File: src/rtl/bus_pkg.sv
`default_nettype none
// ============================================================================
// Module      : bus_pkg
// Description : Shared types and constants for the register-bus initiator.
// Revision    : 1.0
// ============================================================================
package bus_pkg;

    localparam int C_NREG = 8;
    localparam int C_SELW = 3;
    localparam int C_DW   = 16;

    typedef enum logic [1:0] {
        ST_IDLE  = 2'd0,
        ST_DRIVE = 2'd1,
        ST_WRITE = 2'd2,
        ST_DONE  = 2'd3
    } state_t;

    function automatic logic [C_NREG-1:0] onehot(input logic [C_SELW-1:0] sel);
        logic [C_NREG-1:0] v;
        v = '0;
        for (int i = 0; i < C_NREG; i++) begin
            if (sel == C_SELW'(i)) v[i] = 1'b1;
        end
        return v;
    endfunction

endpackage
`default_nettype wire

File: src/rtl/onehot_dec.sv
`default_nettype none
// ============================================================================
// Module      : onehot_dec
// Description : Register-select to one-hot strobe decoder with range flag.
// Revision    : 1.0
// ============================================================================
module onehot_dec
    import bus_pkg::*;
#(
    parameter int N    = C_NREG,
    parameter int SELW = C_SELW
) (
    input  logic [SELW-1:0] sel,
    output logic [N-1:0]    oh,
    output logic            valid
);

    generate
        if (N == C_NREG && SELW == C_SELW) begin : g_pkg
            assign oh = onehot(sel);
        end else begin : g_generic
            for (genvar i = 0; i < N; i++) begin : g_bit
                assign oh[i] = (sel == SELW'(i));
            end
        end
    endgenerate

    // Out-of-range selects would address a register that does not exist.
    assign valid = (int'(sel) < N);

endmodule
`default_nettype wire

File: src/rtl/bus_xfer_ctrl.sv
`default_nettype none
// ============================================================================
// Module      : bus_xfer_ctrl
// Description : Sequences one register move or immediate load per request
//               on the shared register bus; all outputs registered.
// Revision    : 1.0
// ============================================================================
module bus_xfer_ctrl
    import bus_pkg::*;
#(
    parameter int NREG = C_NREG,
    parameter int SELW = C_SELW,
    parameter int DW   = C_DW
) (
    input  logic            clk,
    input  logic            RST,
    input  logic            REQ,
    input  logic            IMM_EN,
    input  logic [SELW-1:0] SRC_SEL,
    input  logic [SELW-1:0] DST_SEL,
    input  logic [DW-1:0]   IMM,
    input  logic [DW-1:0]   BUS_IN,
    output logic [DW-1:0]   BUS_OUT,
    output logic            BUS_OE,
    output logic [NREG-1:0] LDBUS,
    output logic [NREG-1:0] WR,
    output logic            BUSY,
    output logic            DONE,
    output logic            ERR,
    output logic [DW-1:0]   XDATA
);

    state_t          r_state;
    state_t          w_next_state;

    logic            r_imm_en;
    logic [SELW-1:0] r_src;
    logic [SELW-1:0] r_dst;
    logic [DW-1:0]   r_imm;

    logic [NREG-1:0] r_ldbus;
    logic [NREG-1:0] r_wr;
    logic            r_oe;
    logic [DW-1:0]   r_bus_out;
    logic            r_busy;
    logic            r_done;
    logic            r_err;
    logic [DW-1:0]   r_xdata;

    logic [NREG-1:0] w_ldbus_nxt;
    logic [NREG-1:0] w_wr_nxt;
    logic            w_oe_nxt;
    logic [DW-1:0]   w_bus_out_nxt;
    logic            w_busy_nxt;
    logic            w_done_nxt;
    logic            w_err_nxt;

    logic            w_idle;
    logic            w_imm_en;
    logic [SELW-1:0] w_src_sel;
    logic [SELW-1:0] w_dst_sel;
    logic [DW-1:0]   w_imm;
    logic [NREG-1:0] w_src_oh;
    logic [NREG-1:0] w_dst_oh;
    logic            w_src_ok;
    logic            w_dst_ok;
    logic            w_accept;
    logic            w_reject;

    // In IDLE the live inputs are decoded so strobes can register on the
    // accept edge; afterwards the latched copies keep the transfer stable.
    assign w_idle    = (r_state == ST_IDLE);
    assign w_imm_en  = w_idle ? IMM_EN  : r_imm_en;
    assign w_src_sel = w_idle ? SRC_SEL : r_src;
    assign w_dst_sel = w_idle ? DST_SEL : r_dst;
    assign w_imm     = w_idle ? IMM     : r_imm;

    onehot_dec #(
        .N    (NREG),
        .SELW (SELW)
    ) u_src_dec (
        .sel   (w_src_sel),
        .oh    (w_src_oh),
        .valid (w_src_ok)
    );

    onehot_dec #(
        .N    (NREG),
        .SELW (SELW)
    ) u_dst_dec (
        .sel   (w_dst_sel),
        .oh    (w_dst_oh),
        .valid (w_dst_ok)
    );

    assign w_accept = w_idle && REQ && w_dst_ok &&
                      (IMM_EN || (w_src_ok && (SRC_SEL != DST_SEL)));
    assign w_reject = w_idle && REQ && !w_accept;

    always_comb begin
        w_next_state  = r_state;
        w_ldbus_nxt   = '0;
        w_wr_nxt      = '0;
        w_oe_nxt      = 1'b0;
        w_bus_out_nxt = '0;
        w_busy_nxt    = 1'b0;
        w_done_nxt    = 1'b0;
        w_err_nxt     = 1'b0;

        case (r_state)
            ST_IDLE: begin
                if (w_accept) begin
                    w_next_state = ST_DRIVE;
                    w_busy_nxt   = 1'b1;
                    if (w_imm_en) begin
                        w_oe_nxt      = 1'b1;
                        w_bus_out_nxt = w_imm;
                    end else begin
                        w_ldbus_nxt = w_src_oh;
                    end
                end else if (w_reject) begin
                    w_err_nxt = 1'b1;
                end
            end
            ST_DRIVE: begin
                w_next_state = ST_WRITE;
                w_busy_nxt   = 1'b1;
                w_wr_nxt     = w_dst_oh;
                if (w_imm_en) begin
                    w_oe_nxt      = 1'b1;
                    w_bus_out_nxt = w_imm;
                end else begin
                    w_ldbus_nxt = w_src_oh;
                end
            end
            ST_WRITE: begin
                w_next_state = ST_DONE;
                w_busy_nxt   = 1'b1;
                w_done_nxt   = 1'b1;
            end
            ST_DONE: begin
                w_next_state = ST_IDLE;
            end
            default: begin
                w_next_state = ST_IDLE;
            end
        endcase
    end

    always_ff @(posedge clk) begin
        if (!RST) begin
            r_state   <= ST_IDLE;
            r_imm_en  <= 1'b0;
            r_src     <= '0;
            r_dst     <= '0;
            r_imm     <= '0;
            r_ldbus   <= '0;
            r_wr      <= '0;
            r_oe      <= 1'b0;
            r_bus_out <= '0;
            r_busy    <= 1'b0;
            r_done    <= 1'b0;
            r_err     <= 1'b0;
            r_xdata   <= '0;
        end else begin
            r_state   <= w_next_state;
            if (w_accept) begin
                r_imm_en <= IMM_EN;
                r_src    <= SRC_SEL;
                r_dst    <= DST_SEL;
                r_imm    <= IMM;
            end
            r_ldbus   <= w_ldbus_nxt;
            r_wr      <= w_wr_nxt;
            r_oe      <= w_oe_nxt;
            r_bus_out <= w_bus_out_nxt;
            r_busy    <= w_busy_nxt;
            r_done    <= w_done_nxt;
            r_err     <= w_err_nxt;
            // Same edge on which the destination register captures the bus.
            if (r_state == ST_WRITE) begin
                r_xdata <= BUS_IN;
            end
        end
    end

    assign BUS_OUT = r_bus_out;
    assign BUS_OE  = r_oe;
    assign LDBUS   = r_ldbus;
    assign WR      = r_wr;
    assign BUSY    = r_busy;
    assign DONE    = r_done;
    assign ERR     = r_err;
    assign XDATA   = r_xdata;

endmodule
`default_nettype wire

File: config.mk
export PLATFORM = ihp-sg13g2
export DESIGN_NAME = bus_xfer_ctrl
export DESIGN_NICKNAME = d
export VERILOG_FILES = /design/src/rtl/bus_pkg.sv /design/src/rtl/onehot_dec.sv /design/src/rtl/bus_xfer_ctrl.sv
export SDC_FILE = /design/constraint.sdc
export NUM_CORES = 1
export LEC_CHECK = 0
export ABC_AREA = 1
export BUFFER_PORTS_ARGS = -buffer_cell sg13g2_buf_2
export CORE_MARGIN = 20
export CORE_UTILIZATION = 54
export CTS_BUF_LIST = sg13g2_buf_8
export DETAILED_ROUTE_END_ITERATION = 8
export HOLD_SLACK_MARGIN = 0.08
export PLACE_DENSITY = 0.82
export SYNTH_ARGS = -nofsm -noshare
export SYNTH_HDL_FRONTEND = slang
export SYNTH_SLANG_ARGS = --single-unit
File: constraint.sdc
create_clock -name clk -period 1.2 [get_ports clk]
set_clock_uncertainty 0.05 [all_clocks]
set_input_delay 0.06 -clock clk [delete_from_list [all_inputs] [get_ports clk]]
set_output_delay 0.06 -clock clk [all_outputs]
set_load 0.05 [all_outputs]
==> After elaboration in Yosys (flattened, before gate mapping) <==
Index checks and enable logic that the tools add are counted.
Widths: inputs -> output; s select.
{ "word_totals": {"register_bits": 77, "in_bits": 42, "output_inout_bits": 52, "word_cells": 80} }
{ "op_classes": {"n_eq_ne": 19, "muxes": 35, "bitwise_logic": 2, "n_reduce_logical": 11} }
{ "op_table": {"columns": ["op", "n"], "rows": [
  ["$mux 16", 3],
  ["$pmux 16 s2", 1],
  ["$eq 3x3->1 const B", 8],
  ["$mux 1", 22],
  ["$mux 8", 2],
  ["$pmux 8 s2", 1],
  ["$eq 3x2->1 const B", 4],
  ["$pmux 2 s4", 1],
  ["$eq 3x1->1 const B", 2],
  ["$logic_not 3->1", 2],
  ["$mux 3", 2],
  ["$eq 2x2->1 const B", 2],
  ["$pmux 1 s2", 2],
  ["$logic_and 1x1->1", 3],
  ["$ne 3x3->1", 1],
  ["$reduce_or 3->1", 1],
  ["$eq 2x1->1 const B", 1],
  ["$logic_not 2->1", 1],
  ["$mux 2", 1],
  ["$ne 2x1->1 const B", 1],
  ["$not 1->1", 2],
  ["$reduce_and 2->1", 1],
  ["$reduce_or 2->1", 1],
  ["$logic_not 1->1", 1],
  ["$logic_or 1x1->1", 1]
]} }

==> Longest topological paths before layout <==
{ "depth": {"word_depth": 7, "depth_mapped": 8, "mapped_depth_nobuf": 7} }

==> Hierarchy <==
From an unflattened synthesis, not the netlist that was laid out.
{ "hier_totals": {"hier_cells": 415, "area_unflattened_um2": 6564.5} }
{ "by_module_without_submodules": {"columns": ["module", "instances", "cells_per_inst", "area_each_um2", "seq_area_each_um2"], "rows": [
  ["bus_xfer_ctrl", 1, 383, 6223.4, 3772.1],
  ["onehot_dec", 2, 16, 170.6, 0.0]
]} }

==> Least setup slack after synthesis <==
Ideal clock, no wire load.
{ "synth_timing": {"path_kind": "register to register", "start": "register r_state[0]", "end": "register r_bus_out[0], in the netlist BUS_OUT[0]", "setup_time_ps": 126, "arrival_time_ps": 835, "required_time_ps": 1024, "slack_ps": 189, "path_stages_with_launch": 8, "n_path_buf": 3, "synth_period_minus_slack_ps": 1011, "path_cell_list": "dfrbpq_1 nor2_2 buf_4 o21ai_1 nand2b_1 buf_4 buf_4 nor3_2"} }
{ "synth_between": {"elab_chain_cells": 5, "word_cells_on_any_way": 9, "classes_between": "eq/ne (1); mux (5); reduce/logical (3)"} }
{ "synth_lines": {"columns": ["element", "line", "rtl"], "rows": [
  ["start, declared", "bus_xfer_ctrl.sv:33", "state_t r_state;"],
  ["start signal, assigned", "bus_xfer_ctrl.sv:166", "r_state <= w_next_state;"],
  ["$logic_not 2->1", "bus_xfer_ctrl.sv:72, bus_xfer_ctrl.sv:110", null],
  ["$mux 16, or another cell as far along", "bus_xfer_ctrl.sv:76", "assign w_imm = w_idle ? IMM : r_imm;"],
  ["$mux 16 / $logic_and 1x1->1 (equally long branches)", "bus_xfer_ctrl.sv:115, bus_xfer_ctrl.sv:129, bus_xfer_ctrl.sv:96", null],
  ["$mux 16", "bus_xfer_ctrl.sv:112", "if (w_accept) begin"],
  ["$pmux 16 s2 (*)", "bus_xfer_ctrl.sv:110", "case (r_state)"],
  ["end signal, assigned", "bus_xfer_ctrl.sv:176", "r_bus_out <= w_bus_out_nxt;"],
  ["end, declared", "bus_xfer_ctrl.sv:44", "logic [DW-1:0] r_bus_out;"]
]} }
Every way passes the cells marked *; elsewhere a longest branch is shown, timed or not.
A chain may end at the register's enable or synchronous reset.

==> Final worst setup path <==
{ "layout_timing": {"start": "register r_state[1]", "end": "register r_bus_out[11], in the netlist BUS_OUT[11]"} }
The elaborated chain is that of the path after synthesis.

==> results.toml <==
[floorplan]
num_tap_cells = 0
die_x_um = 146
die_y_um = 146
io_pins = 94
placementRows = 27
die_area_um2 = 21300
coreArea_um2 = 10800
initial_core_util_pct = 56.1

[critical_path]
cp_slowest_cell = "dfrbpq_1"
critical_path_required_ns = 1.24
cp_cell_sequence = "nor2_2 > buf_8 > inv_2 > nor2_1 > nand2_2 > nand2_2 > inv_2 > buf_4 > nor3_2"
critPathKind = "flop to flop"
crit_arrival_ns = 1.17
critical-path-max-stage-delay_ns = 0.20
critPathMaxFanout = 8
critPathCaptureType = "flop"
crit_path_start_kind = "flop"

[power]
switching_share_pct = 23.4
ir_worst_vdd_uv = 5680
power_leakage_nw = 197
p_clk_share_pct = 23.1
p_total_w = 0.00729
internal_power_w = 0.00558
seq_power_share_pct = 54.6
power.switching_w = 0.00171
power_density_nw_per_um2 = 825
combPwrFrac_pct = 22.3

[drt]
wl_metal3_mm = 4.85
routed_wl_mm = 12.8
wl_per_cell_um = 21.5
num_vias = 2928
first_pass_iters = 4
wl_metal2_mm = 7.47
drc = 0
wl_metal4_um = 448
ant_nets = 0
drt_iter0_drc = 203
viasPerCell = 4.94

[timing]
drv_slew = 0
fmax_ghz = 0.884
whs_ns = 0.0976
setup_violations = 0
fin_crit_sh_pct = 94.3
fin_crit_ns = 1.13
drv_fanout = 1
hold_viol = 0
setup_tns_ns = 0
relSlewSlack_pct = 92.7
worst_slack_ns = 0.0683
rsz0062_at_grt = "true"
worst_slew_pin_slew_ns = 0.184

[logic_synthesis]
syn_area_per_cell_um2 = 17.7
ys_ff_latch = 77
synth.area.top_cells = "dfrbpq_1, nor2_1, a21oi_1"
netlist_area_um2 = 6040
ys.flop_type = "dfrbpq_1"
ys.warnings.count = 1
yosys.area.top_type = "dfrbpq_1"
yosysTopAreaCellShare_pct = 62.4
synth-seq-area-share_pct = 62.4
yosys.cell_types.count = 21
synthCells = 342

[clock_tree]
clockBufferDepth = 2
clk_pin_slew_ns = 0.03
clk_latency_ns = 0.22
cts.sinks = 77
cts_inserted_buffers = 17
root_buffer = "buf_8"
htree_levels = 4
cts_tree = "done"

[grt]
track_usage_pct = 8.11
grt_first_pass_wirelength_mm = 19.3
grt_antenna_before_repair = 0
overflow = 0
grt_max_degree = 17
grt_pass1_vias = 2965

[placement]
portBuffers = 93
place_ws_ns = -0.0456
place.gp.congestion = 0.539
dp_hpwl_mm = 9.14

[layout]
final_cell_mix = "buf_2, dfrbpq_1, tiehi"
drive_gt1_share_pct = 25.3
mostFrequentLayoutCell = "buf_2"
area_delta_synth_final_pct = 46.2
nNetsFinal = 634
nFillCells = 393
diodes = 0
fin_util_pct = 82.0

[status]
violations = "max-fanout violations"
outcome = "finished, violations left"

[min_path]
hold_path_class = "input pin to flop"

[run]
cap_violations = 0
worst max-delay path, delay by kind of cell (launching register included):
kind / cells / cell delay [ns]
AND/OR/NAND/NOR: 5 / 0.41
flip-flops: 1 / 0.20
buffers and inverters: 4 / 0.33
final cells by class:
class | instances | area (um^2) | area share, %
inverters | 29 | 167 | 1.89
repair buffers | 174 | 1980 | 22.5
clock buffers | 17 | 401 | 4.54
multi-input cells | 216 | 1940 | 21.9
clock inverters | 3 | 16.3 | 0.185
flip-flops and latches | 77 | 3770 | 42.7
tie cells | 77 | 559 | 6.32
metrics by stage:
step,instance area [um^2],instances
floorplan,6600,418
global placement,7570,527
global route,8840,593
finish,8840,593
CTS,8710,592
detailed placement,7580,528
power groups by stage:
stage	sequential, W	clock [W]	combinational [W]
floorplan	0.00427	0	0.000699
global placement	0.00400	0	0.00135
detailed placement	0.00401	0	0.00140
CTS	0.00398	0.00172	0.00150
global route	0.00400	0.00180	0.00176
finish	0.00398	0.00168	0.00163
Yosys cell counts (6+ instances only):
library cell  number
dfrbpq_1          77
buf_2              6
nor2b_1           27
buf_1              8
nand2_1            7
inv_1             27
o21ai_1           20
a21oi_1           36
nor2_1            70
nor3_1            32
nand2b_1           6
nor3_2             9
state kept, by name, indices dropped and copies added (netlist names):
signal and count:
BUSY 1, DONE 1, r_dst 3, LDBUS 8, WR 8, ERR 1, r_src 3, r_imm 16
r_imm_en 1, XDATA 16, BUS_OE 1, r_state 2, BUS_OUT 16
path summary, 6_finish.rpt:
kind | startpoint | end | slack, ns | cells after the start
setup reg to reg | r_state[1]$_SDFFE_PN0P_ | BUS_OUT[11]$_SDFF_PN0_ | 0.07 | 9
hold / removal | DST_SEL[0] | WR[0]$_SDFF_PN0_ | 0.1 | 4
hold reg to reg | r_imm[14]$_SDFFE_PN0P_ | r_imm[14]$_SDFFE_PN0P_ | 0.25 | 2
setup / recovery | r_state[1]$_SDFFE_PN0P_ | BUS_OUT[11]$_SDFF_PN0_ | 0.07 | 9
per-layer routing:
| layer | track usage (%) | share of wire, % | vias up |
|---|---|---|---|
| Metal3 | 11.2 | 38 | 84 |
| Metal1 | - | - | 1587 |
| Metal2 | 22.4 | 58 | 1257 |
| Metal4 | 0.368 | 3.5 | 0 |
| Metal5 | 0 | 0 | - |
kinds of logic (layout without fill, tap and decap cells):
logic type / Yosys count / after routing / share of synthesized area, %
other cells: 1 / 77 / 0.120
compound gates: 56 / 56 / 8.41
flops: 77 / 77 / 62.4
simple gates: 157 / 157 / 22.5
buf+inv: 48 / 223 / 5.88
xor+xnor: 3 / 3 / 0.721
repair_timing:
item	4_1_cts	5_1_grt
hold buffers	44	0
setup buffers	0	1
gates cloned	0	0
gates resized for setup	1	20
pin swaps	0	2
hold endpoints to repair	59	0
setup endpoints to repair	4	54
(Power assumes the default switching activity.)
